**config.mk**
```make
export PLATFORM = ihp-sg13g2
export DESIGN_NAME = i2s_tx_flat
export DESIGN_NICKNAME = d
export VERILOG_FILES = /design/src/rtl/audio_pkg.sv /design/src/rtl/i2s_tx_if.sv /design/src/rtl/i2s_clkgen.sv /design/src/rtl/i2s_tx.sv /design/src/flat_wrapper.sv
export SDC_FILE = /design/constraint.sdc
export NUM_CORES = 1
export LEC_CHECK = 0
export BUFFER_PORTS_ARGS = -buffer_cell sg13g2_buf_2
export CAP_MARGIN = 15
export CORE_MARGIN = 20
export CORE_UTILIZATION = 57
export CTS_BUF_LIST = sg13g2_buf_16
export DETAILED_ROUTE_END_ITERATION = 10
export PLACE_DENSITY = 0.81
export SYNTH_ARGS = -nofsm -noshare
export SYNTH_HDL_FRONTEND = slang
export SYNTH_SLANG_ARGS = --single-unit
```
**constraint.sdc**
```tcl
create_clock -name clk_i -period 1.3 [get_ports clk_i]
set_clock_uncertainty 0.05 [all_clocks]
set_input_delay 0.065 -clock clk_i [delete_from_list [all_inputs] [get_ports clk_i]]
set_output_delay 0.065 -clock clk_i [all_outputs]
set_load 0.01 [all_outputs]
```
**src/rtl/audio_pkg.sv**
```systemverilog
// Shared audio sample-path types.
// Default channel-slot width and PCM sample type.
package audio_pkg;

  localparam int SAMPLE_WIDTH = 16;

  typedef logic signed [SAMPLE_WIDTH-1:0] sample_t;

endpackage

```
**src/rtl/i2s_tx_if.sv**
```systemverilog
// Sample handshake from the gain stage.
// Source drives sample/valid, sink drives ready.
interface i2s_tx_if
  import audio_pkg::*;
#(
  parameter int W = SAMPLE_WIDTH
);

  logic signed [W-1:0] sample;
  logic                valid;
  logic                ready;

  modport master (
    output sample,
    output valid,
    input  ready
  );

  modport slave (
    input  sample,
    input  valid,
    output ready
  );

endinterface

```
**src/rtl/i2s_clkgen.sv**
```systemverilog
// I2S bit-clock divider with edge strobes.
// Strobes are high in the cycle before sclk_o changes.
module i2s_clkgen #(
  parameter int SCLK_DIV = 2
) (
  input  logic clk_i,
  input  logic rst_ni,
  output logic sclk_o,
  output logic sclk_fall_o,
  output logic sclk_rise_o
);

  localparam int DW =
    (SCLK_DIV > 1) ? $clog2(SCLK_DIV) : 1;

  logic [DW-1:0] div_q;
  logic          run_q;
  logic          tc;

  assign tc = (div_q == DW'(SCLK_DIV - 1));

  // Idle SCLK is low, so the first terminal
  // count acts as the falling edge of frame 0.
  assign sclk_fall_o = tc & (sclk_o | ~run_q);
  assign sclk_rise_o = tc & ~sclk_o & run_q;

  // Divider count and SCLK toggle on terminal count.
  always_ff @(posedge clk_i or negedge rst_ni) begin
    if (!rst_ni) begin
      div_q  <= '0;
      run_q  <= 1'b0;
      sclk_o <= 1'b0;
    end else begin
      div_q <= tc ? '0 : div_q + 1'b1;
      if (tc) begin
        run_q <= 1'b1;
        if (run_q) begin
          sclk_o <= ~sclk_o;
        end
      end
    end
  end

endmodule

```
**src/rtl/i2s_tx.sv**
```systemverilog
// Mono PCM to Philips I2S stereo serialiser.
// Same sample on both slots, MSB first.
module i2s_tx
  import audio_pkg::*;
#(
  parameter int SAMPLE_WIDTH = audio_pkg::SAMPLE_WIDTH,
  parameter int SCLK_DIV     = 2
) (
  input  logic       clk_i,
  input  logic       rst_ni,
  i2s_tx_if.slave    src,
  output logic       sclk_o,
  output logic       lrclk_o,
  output logic       sdata_o,
  output logic       underrun_o
);

  localparam int W  = SAMPLE_WIDTH;
  localparam int BW = $clog2(2 * W);
  localparam int IW = $clog2(W);

  logic          fall;
  logic          unused_rise;
  logic [W-1:0]  hold_q;
  logic          hold_full_q;
  logic [W-1:0]  frame_q;
  logic [W-1:0]  frame_nxt;
  logic [BW-1:0] b_q;
  logic [BW-1:0] b_nxt;
  logic [IW-1:0] idx;
  logic          lr_nxt;
  logic          load;
  logic          accept;

  i2s_clkgen #(
    .SCLK_DIV (SCLK_DIV)
  ) u_clkgen (
    .clk_i       (clk_i),
    .rst_ni      (rst_ni),
    .sclk_o      (sclk_o),
    .sclk_fall_o (fall),
    .sclk_rise_o (unused_rise)
  );

  assign src.ready = ~hold_full_q;
  assign accept    = src.valid & ~hold_full_q;

  assign b_nxt = (b_q == BW'(2 * W - 1))
               ? '0 : b_q + 1'b1;
  assign load  = fall & (b_nxt == '0);

  // No bypass: an empty hold at load gives
  // a silent frame even if a sample lands now.
  assign frame_nxt = !load      ? frame_q :
                     hold_full_q ? hold_q  : '0;

  assign lr_nxt = (b_nxt >= BW'(W - 1)) &&
                  (b_nxt <= BW'(2 * W - 2));

  // Slot bit index; modular math is exact
  // because the result always lies in [0,W-1].
  always_comb begin
    idx = IW'(2 * W - 1) - IW'(b_nxt);
    if (b_nxt < BW'(W)) begin
      idx = IW'(W - 1) - IW'(b_nxt);
    end
  end

  // Holding register and underrun flag.
  always_ff @(posedge clk_i or negedge rst_ni) begin
    if (!rst_ni) begin
      hold_q      <= '0;
      hold_full_q <= 1'b0;
      underrun_o  <= 1'b0;
    end else begin
      underrun_o  <= load & ~hold_full_q;
      hold_full_q <= load ? accept
                          : (hold_full_q | accept);
      if (accept) begin
        hold_q <= src.sample;
      end
    end
  end

  // Serialiser: all pin changes on SCLK fall.
  always_ff @(posedge clk_i or negedge rst_ni) begin
    if (!rst_ni) begin
      frame_q <= '0;
      b_q     <= BW'(2 * W - 1);
      lrclk_o <= 1'b0;
      sdata_o <= 1'b0;
    end else if (fall) begin
      frame_q <= frame_nxt;
      b_q     <= b_nxt;
      lrclk_o <= lr_nxt;
      sdata_o <= frame_nxt[idx];
    end
  end

endmodule

```
**src/flat_wrapper.sv**
```systemverilog
// flat-port wrapper written by rule: the top's interface ports become plain ports
module i2s_tx_flat import audio_pkg::*;
#(
  parameter int SAMPLE_WIDTH = audio_pkg::SAMPLE_WIDTH,
  parameter int SCLK_DIV     = 2
)
  (clk_i, rst_ni, sclk_o, lrclk_o, sdata_o, underrun_o, src_sample, src_valid, src_ready);
  i2s_tx_if #(.W((16))) src_i ();
  input  logic clk_i;
  input  logic rst_ni;
  output logic sclk_o;
  output logic lrclk_o;
  output logic sdata_o;
  output logic underrun_o;
  input wire logic [$bits(src_i.sample)-1:0] src_sample;
  input wire logic [$bits(src_i.valid)-1:0] src_valid;
  output wire logic [$bits(src_i.ready)-1:0] src_ready;
  assign src_i.sample = src_sample;
  assign src_i.valid = src_valid;
  assign src_ready = src_i.ready;
  i2s_tx #(.SAMPLE_WIDTH(SAMPLE_WIDTH), .SCLK_DIV(SCLK_DIV)) u_core (.clk_i(clk_i), .rst_ni(rst_ni), .src(src_i), .sclk_o(sclk_o), .lrclk_o(lrclk_o), .sdata_o(sdata_o), .underrun_o(underrun_o));
endmodule
```
==> results of run 1 <==
cell type report:
class / count / share of cell area (%)
sequential: 44 / 49.9
multi-input combinational: 122 / 30.1
clock buffer: 9 / 9.45
timing repair buffer: 50 / 9.45
inverter: 5 / 0.672
clock inverter: 4 / 0.504
worst max path at each step:
stage	start	end	slack [ns]	depth (start not counted)
finish	u_core.b_q[3]	u_core.sdata_o	0.09	7
global route	u_core.b_q[3]	u_core.sdata_o	-0.009	7
detailed placement	u_core.b_q[0]	u_core.sdata_o	0.07	7
CTS	u_core.b_q[0]	u_core.sdata_o	0.06	7
global placement	u_core.b_q[1]	u_core.sdata_o	0.08	8
floorplan	u_core.b_q[2]	u_core.sdata_o	0.14	7
power by group:
part           internal (mW)  switching (mW)  total (mW)
combinational          0.192           0.132       0.323
sequential              2.18          0.0983        2.28
clock                   1.01           0.403        1.42
stage by stage:
step | hold WS [ns] | worst slack [ns] | total power, mW | area [µm²] | utilization [%]
floorplan | 0.112 | 0.139 | 2.50 | 3570 | -
global placement | 0.203 | 0.0773 | 2.60 | 3880 | 65.2
detailed placement | 0.206 | 0.0737 | 2.62 | 3880 | 65.2
CTS | 0.0357 | 0.0633 | 4.05 | 4310 | 72.5
global route | 0.0333 | -0.00943 | 4.15 | 4320 | 72.6
finish | 0.0445 | 0.0851 | 4.02 | 4320 | 72.6
metal layers:
layer | track usage [%] | wire length (µm)
Metal5 | 0 | 23
Metal4 | 0 | 128
Metal3 | 8.74 | 2170
Metal2 | 15.2 | 3150
placed cells by master, fill, tap and decap left out, drive strengths merged, types with 2 or more instances in the layout:
cell type / synthesis / routed
a21oi: 3 / 3
dfrbpq: 44 / 44
nor2: 2 / 2
nand4: 4 / 4
nand2: 38 / 38
o21ai: 21 / 21
nand2b: 4 / 4
buf: 11 / 59
nand3: 4 / 4
nor2b: 3 / 3
inv: 5 / 9
mux2: 21 / 21
a21o: 3 / 3
and2: 3 / 3
or2: 2 / 2
xnor2: 5 / 5
nor3: 4 / 4
cells by family after synthesis:
kind of cell,Yosys count
multiplexers,21
AND/OR/NAND/NOR,67
buffers and inverters,16
flip-flops,44
XOR/XNOR,6
AO/OA/AOI/OAI,28
registers in the layout, indices dropped and copies added, names as in the netlist:
name	count
u_core.b_q	5
u_core.frame_q	16
u_core.hold_full_q	1
u_core.hold_q	16
u_core.lrclk_o	1
u_core.sdata_o	1
u_core.u_clkgen.div_q	1
u_core.u_clkgen.run_q	1
u_core.u_clkgen.sclk_o	1
u_core.underrun_o	1
repair_timing:
action / 4_1_cts / 5_1_grt
endpoints found under the hold margin: 0 / 0
endpoints found under the setup margin: 0 / 8
gates resized for setup: 0 / 1
setup buffers: 0 / 1
critical path, cell delays in order (launching register included):
cell	delay [ns]
dfrbpq_1	0.18
nor4_2	0.16
nand4_1	0.12
buf_2	0.13
buf_1	0.10
o21ai_1	0.14
a22oi_1	0.10
o21ai_1	0.10
==> impl_metrics.toml, run 1 <==
[outcome]
status = "complete, no violations"

[sta]
final-hold-violation-count = 0
timing.slew.headroom_pct = 90.5
tns_ns = 0
period_needed_ns = 1.21
slew_viol_final = 0
tightest_slew_ns = 0.237
drv_fanout = 0
setup_viol = 0
fin_crit_sh_pct = 93.5
timing.fmax_ghz = 0.823

[power_and_ir_drop]
leakagePower_nw = 138
worst_ir_drop_vdd_mv = 4.45
power.density_mw_per_mm2 = 931

[placement]
io_buffer_count = 23
placed_cells = 220
gp_congestion = 0.498
hpwl_um = 4070

[hold_path]
holdPathStages = 2
hold_end = "u_core.hold_q[14]"
hp-class = "in -> reg"
min-delay-start = "src_sample[14]"

[routing]
drt_pass1_iterations = 4
routed_wl_um = 5470
drc = 0
via_per_inst = 5.96
vias = 1395
wl_per_cell_um = 23.4
antenna_left = 0
drtIter0Drc = 68

[clock_tree]
cts_buffers = 9
hold_buffers = 0
clock_latency_ns = 0.16
clk_pin_slew_ns = 0.02
clockRootBuffer = "buf_16"
clk_path_buf_depth = 2
cts.htree.levels = 3
clock_sinks = 44
cts_tree = "done"

[floorplan]
nWellTaps = 0
pin_count = 24
dieArea_mm2 = 0.0142
start_util_pct = 60.0
placementRows = 20
core_area_mm2 = 0.00595
die_height_um = 119
die_w_um = 119

[critical_path]
critPathMaxFanout = 6
r2r_end = "u_core.sdata_o"
end_kind = "register"
cp_data_required_time_ns = 1.28
reg2reg_slack_ns = 0.09
critPathArrivalTime_ns = 1.20
reg2reg_depth = 7
critical_path.reg2reg.startpoint = "u_core.b_q[3]"
path_class = "reg -> reg"
critPathLaunchType = "register"

[run]
drv_cap = 0

[finish]
syn2layout_area_growth_pct = 21.0
nFillCells = 244
drive_gt1_share_pct = 15.4
finalNonFillerCells = 234
multiInputGateArea_mm2 = 0.00130
n_antenna_cell = 0
seqCellArea_mm2 = 0.00216
nNetsFinal = 251

[yosys]
yosysMostFrequentCell = "dfrbpq_1"
syn_nets = 201
yosys-top-cells-count = "44 x dfrbpq_1, 38 x nand2_1, 21 x mux2_1, 21 x o21ai_1, 8 x buf_1"
seq_area_frac_synth_pct = 60.3
muxShareOfSynthArea_pct = 10.7
netlist_area_mm2 = 0.00357
ys_warn_count = 1
synth-xor-area-share_pct = 2.44
synthCells = 182
ys_ff_latch = 44
synth_flop_cell = "dfrbpq_1"
synthTopCellsByArea = "dfrbpq_1 60%, mux2_1 11%, nand2_1 7.7%"
synth_cell_types = 24
synth_top_area_share_pct = 60.3
synth_compound_area_share_pct = 7.46
synthSimpleGateAreaFrac_pct = 15.8
yosysTopAreaCell = "dfrbpq_1"
synth_comb_area_leader = "simple AND/OR/NAND/NOR gates"
syn_avg_cell_area_um2 = 19.6

[global_routing]
grt_pass1_vias = 1419
grt_max_degree = 9
grt_overflow = 0
antenna_found_initial = 0
grt_pass1_wl_um = 8880
grt.total_usage_pct = 5.78
(Power assumes the default switching activity.)
==> run 2, diff against run 1 <==
RECOVER_POWER = 50   (was unset)
==> run 2 against run 1 <==
Compared with the run above:
- count of clock-buffer cells in the layout unchanged
- via count decreased by 0.93%
- hold slack about the same
- global-route usage unchanged
- largest power group unchanged
- design area decreased by 0.17%
- critical path depth unchanged
- largest cell class unchanged
==> impl_metrics.toml, run 2 (synthesis results as in run 1) <==
[critical_path]
end_kind = "register"
cp_data_required_time_ns = 1.28
critPathMaxFanout = 6
critPathLaunchType = "register"
path_class = "reg -> reg"
critPathArrivalTime_ns = 1.20
reg2reg_depth = 7

[finish]
final_common_cell = "dfrbpq_1"
n_antenna_cell = 0
syn2layout_area_growth_pct = 20.8
drive_gt1_share_pct = 13.7
reg_top3 = "u_core.frame_q: 16 flops, u_core.hold_q: 16 flops, u_core.b_q: 5 flops"
final_cell_mix = "44 x dfrbpq_1, 38 x nand2_1, 29 x buf_1"
nFillCells = 246
nNetsFinal = 251

[floorplan]
pin_count = 24
start_util_pct = 60.0
dieArea_mm2 = 0.0142
die_height_um = 119
die_w_um = 119
placementRows = 20
core_area_mm2 = 0.00595
nWellTaps = 0

[placement]
io_buffer_count = 23
gp_congestion = 0.498
hpwl_um = 4070

[clock_tree]
clk_path_buf_depth = 2
clock_sinks = 44
cts_tree = "done"
clk_pin_slew_ns = 0.02
clockRootBuffer = "buf_16"
cts.htree.levels = 3
clock_latency_ns = 0.16
cts_buffers = 9

[sta]
setup_viol = 0
timing.slew.headroom_pct = 90.5
timing.fmax_ghz = 0.820
slew_viol_final = 0
period_needed_ns = 1.22
final-hold-violation-count = 0
tns_ns = 0
drv_fanout = 0
tightest_slew_ns = 0.237
fin_crit_sh_pct = 93.8

[global_routing]
grt_overflow = 0
grt_max_degree = 9
grt.total_usage_pct = 5.78
grt_pass1_vias = 1419
antenna_found_initial = 0
grt_pass1_wl_um = 8880

[power_and_ir_drop]
worst_ir_drop_vdd_mv = 4.45
total_power_mw = 4.02
leakagePower_nw = 138
power.density_mw_per_mm2 = 932

[hold_path]
hp-class = "in -> reg"
holdPathStages = 2

[routing]
wl_per_cell_um = 23.3
antenna_left = 0
routed_wl_um = 5460
drtIter0Drc = 63
drc = 0
via_per_inst = 5.91
vias = 1382
drt_pass1_iterations = 4

[outcome]
status = "complete, no violations"

[run]
drv_cap = 0
==> run 2: cell count changes in the layout (fill, tap and decap cells not counted) <==
cell / change
buf_2: -4
buf_1: +4
==> run 2: layout make-up <==
cell class / instances / area [µm²] / share of cell area (%)
flip-flops and latches: 44 / 2160 / 50.0
multi-input cells: 122 / 1300 / 30.1
clock buffers: 9 / 408 / 9.46
repair buffers: 50 / 401 / 9.29
inverters: 5 / 29.0 / 0.673
clock inverters: 4 / 21.8 / 0.505
==> run 2: critical path: stages (launching register included) <==
cell	delay, ns
dfrbpq_1	0.18
nor4_2	0.16
nand4_1	0.12
buf_2	0.13
buf_1	0.10
o21ai_1	0.14
a22oi_1	0.10
o21ai_1	0.10
==> run 2: worst paths after layout <==
path                                    start            endpoint  slack [ns]
max in group asynchronous              rst_ni    u_core.hold_q[0]        0.59
setup reg to reg                u_core.b_q[3]      u_core.sdata_o        0.08
setup / recovery                u_core.b_q[3]      u_core.sdata_o        0.08
hold / removal                 src_sample[14]   u_core.hold_q[14]        0.04
min in group asynchronous              rst_ni   u_core.frame_q[4]        0.16
hold reg to reg            u_core.frame_q[12]  u_core.frame_q[12]        0.23
==> run 2: metal layers <==
metal	share of wire [%]	track usage [%]	vias up	routed length, µm
Metal3	40	8.74	27	2200
Metal1	-	-	764	-
Metal4	2.7	0	0	147
Metal5	0	0	-	0
Metal2	57	15.2	591	3110
==> run 2: what timing repair did <==
action,CTS,global route
gates resized for setup,0,1
hold buffers,0,0
setup buffers,0,1
setup endpoints to repair,0,8
endpoints found under the hold margin,0,0
==> run 2: stage by stage <==
stage               cells  worst slack [ns]  cell area [µm²]  hold slack, ns  utilization (%)
global route          234          -0.00943             4310          0.0333             72.5
CTS                   233            0.0633             4310          0.0357             72.5
floorplan             182             0.139             3570           0.112                -
global placement      220            0.0773             3880           0.203             65.2
detailed placement    220            0.0737             3880           0.206             65.2
finish                234            0.0808             4310          0.0445             72.5
==> run 2: where the power goes <==
group	total (mW)	internal, mW	switching (mW)
Sequential	2.28	2.18	0.0982
Combinational	0.322	0.191	0.131
Clock	1.42	1.01	0.404
Total	4.02	3.39	0.633
==> run 3, diff against run 2 <==
ABC_AREA = 1   (was unset)
==> run 3 against run 2 <==
Compared with the run above:
- the flow now finishes with violations (negative setup slack)
- final cell count increased by 14%
- power decreased by 6.6%
- wire length increased by 6.9%
- sequential power fell by 7%
- non-clock buffer count grew 1
- design area up 6.0%
- fmax fell by 7.1%
- combinational power fell by 29%
- die area grew 3.3%
- worst setup slack worse by 0.093 ns
- hold slack gained 0.0045 ns
- sequential share of layout area down 2.7 points
- largest power group unchanged
==> impl_metrics.toml, run 3 <==
[sta]
timing.fmax_ghz = 0.762
tightest_slew_ns = 0.232
drv_fanout = 0
setup_viol = 1
tns_ns = -0.0122
fin_crit_sh_pct = 101
rsz0062_at_grt = "yes"
timing.slew.headroom_pct = 90.7
final-hold-violation-count = 0
period_needed_ns = 1.31
fin_ws_ns = -0.0122
slew_viol_final = 0

[routing]
drtIter0Drc = 54
via_per_inst = 5.65
vias = 1503
routed_wl_um = 5830
antenna_left = 0
drt_pass1_iterations = 4
drc = 0
wl_per_cell_um = 21.9

[critical_path]
cpPeakStageDelay_ns = 0.19
critPathMaxFanout = 5
critPathArrivalTime_ns = 1.30
cp_data_required_time_ns = 1.29
crit_slowest_cell = "dfrbpq_2"
crit_path_cell_trace = "nor2_2, nand2_2, nor2b_2, nand2_2, buf_2, o21ai_1, nand2_1, nand2_1, nand3_1, nand3_1"
path_class = "reg -> reg"
critical_path.reg2reg.startpoint = "u_core.b_q[1]"
cp-startpoint = "u_core.b_q[1]"
crit_family = "simple AND/OR/NAND/NOR gates"
critPathLaunchType = "register"
cp_num_buf_inv = 1
end_kind = "register"

[run]
drv_cap = 0

[floorplan]
dieArea_mm2 = 0.0147
nWellTaps = 0
placementRows = 20
pin_count = 24
die_w_um = 121
start_util_pct = 61.5
die_height_um = 121
core_area_mm2 = 0.00610

[yosys]
seq_area_frac_synth_pct = 57.5
synth_top_area_share_pct = 57.5
syn_nets = 230
muxShareOfSynthArea_pct = 7.74
synth_flop_cell = "dfrbpq_1"
netlist_area_mm2 = 0.00375
yosys-top-cells-count = "44 x dfrbpq_1, 41 x nand2_1, 20 x nand3_1"
synth_cell_types = 24
yosysTopAreaCell = "dfrbpq_1"
ys_ff_latch = 44
synthSimpleGateAreaFrac_pct = 24.2
synth-xor-area-share_pct = 1.16
synth_comb_area_leader = "simple AND/OR/NAND/NOR gates"
synthCells = 211
synthTopCellsByArea = "dfrbpq_1 57%, nand2_1 7.9%, mux2_1 7.7%"
synth_compound_area_share_pct = 4.16
ys_warn_count = 1
syn_avg_cell_area_um2 = 17.8
yosysMostFrequentCell = "dfrbpq_1"

[power_and_ir_drop]
power.density_mw_per_mm2 = 821
total_power_mw = 3.75
worst_ir_drop_vdd_mv = 8.29
leakagePower_nw = 131

[finish]
nFillCells = 268
n_antenna_cell = 0
final_cell_mix = "42 x dfrbpq_1, 38 x nand2_1, 26 x buf_1"
reg_top3 = "u_core.frame_q: 16 flops, u_core.hold_q: 16 flops, u_core.b_q: 5 flops"
drive_gt1_share_pct = 19.9
final_common_cell = "dfrbpq_1"
nNetsFinal = 283
syn2layout_area_growth_pct = 21.9
seqCellArea_mm2 = 0.00216
multiInputGateArea_mm2 = 0.00144

[clock_tree]
cts_tree = "done"
clk_pin_slew_ns = 0.02
cts.htree.levels = 3
clock_sinks = 44
cts_buffers = 9
clock_latency_ns = 0.16
clockRootBuffer = "buf_16"
clk_path_buf_depth = 2

[hold_path]
min-delay-start = "src_sample[11]"
hp-class = "in -> reg"

[placement]
gp_congestion = 0.503
io_buffer_count = 23
dp_slack_ns = 0.0299
hpwl_um = 4420

[global_routing]
grt_pass1_vias = 1615
antenna_found_initial = 0
grt_pass1_wl_um = 9530
grt_overflow = 0
grt_max_degree = 9
grt.total_usage_pct = 5.99

[outcome]
violations = "negative setup slack"
status = "complete, but fails checks"
-- run 3: cell types whose count changed after synthesis, sizes merged, moves of 3 or more --
cell    delta
inv        +9
nand2      +5
o21ai     -15
nand4      -3
a21oi      +5
nor2      +15
nand3     +16
and2       +7
mux2       -5
nand2b     +6
-- run 3: path summary, 6_finish.rpt --
| check | endpoint | slack (ns) | cells after the start |
|---|---|---|---|
| max | u_core.sdata_o | -0.01 | 10 |
| min | u_core.hold_q[11] | 0.05 | 2 |
| max reg2reg | u_core.sdata_o | -0.01 | 10 |
| min reg2reg | u_core.u_clkgen.div_q | 0.23 | 1 |
| max in group asynchronous | u_core.frame_q[1] | 0.55 | 3 |
| min in group asynchronous | u_core.b_q[0] | 0.09 | 1 |
-- run 3: final cells by class --
class	count	share of cell area [%]
clock buffers	9	8.93
clock inverters	4	0.476
repair buffers	51	10.0
flip-flops and latches	44	47.2
multi-input cells	144	31.5
inverters	14	1.79
-- run 3: what timing repair did --
action / in CTS / in global routing
resized for setup: 4 / 20
endpoints found under the setup margin: 1 / 1
setup buffers: 2 / 4
pin swaps: 0 / 9
hold buffers: 0 / 0
-- run 3: metrics by stage --
step                      hold slack [ns]  cell area, µm²  utilization, %  std cells
final                              0.0489            4570            75.0        266
after global placement              0.207            4010            65.8        247
after detailed placement            0.208            4010            65.8        247
after global routing               0.0339            4570            75.0        266
after floorplan                     0.112            3750               -        211
after CTS                          0.0381            4480            73.5        262
-- run 3: power by group --
| part | total [mW] | switching [mW] | internal [mW] |
|---|---|---|---|
| sequential | 2.11 | 0.0642 | 2.05 |
| combinational | 0.228 | 0.0777 | 0.150 |
| clock | 1.41 | 0.400 | 1.01 |
| total | 3.75 | 0.541 | 3.21 |
-- run 3: cells by family after synthesis --
group / after synthesis
AOI/OAI and AO/OA: 16
xor gates and xnor gates: 3
buffers and inverters: 23
DFF: 44
muxes: 16
and+or+nand+nor: 109
-- run 3: routing by layer --
layer	routed length, µm	global-route usage [%]	part of all wire [%]
Metal5	0	0	0
Metal4	174	0.296	3.0
Metal3	2570	9.92	44
Metal2	3090	14.3	53
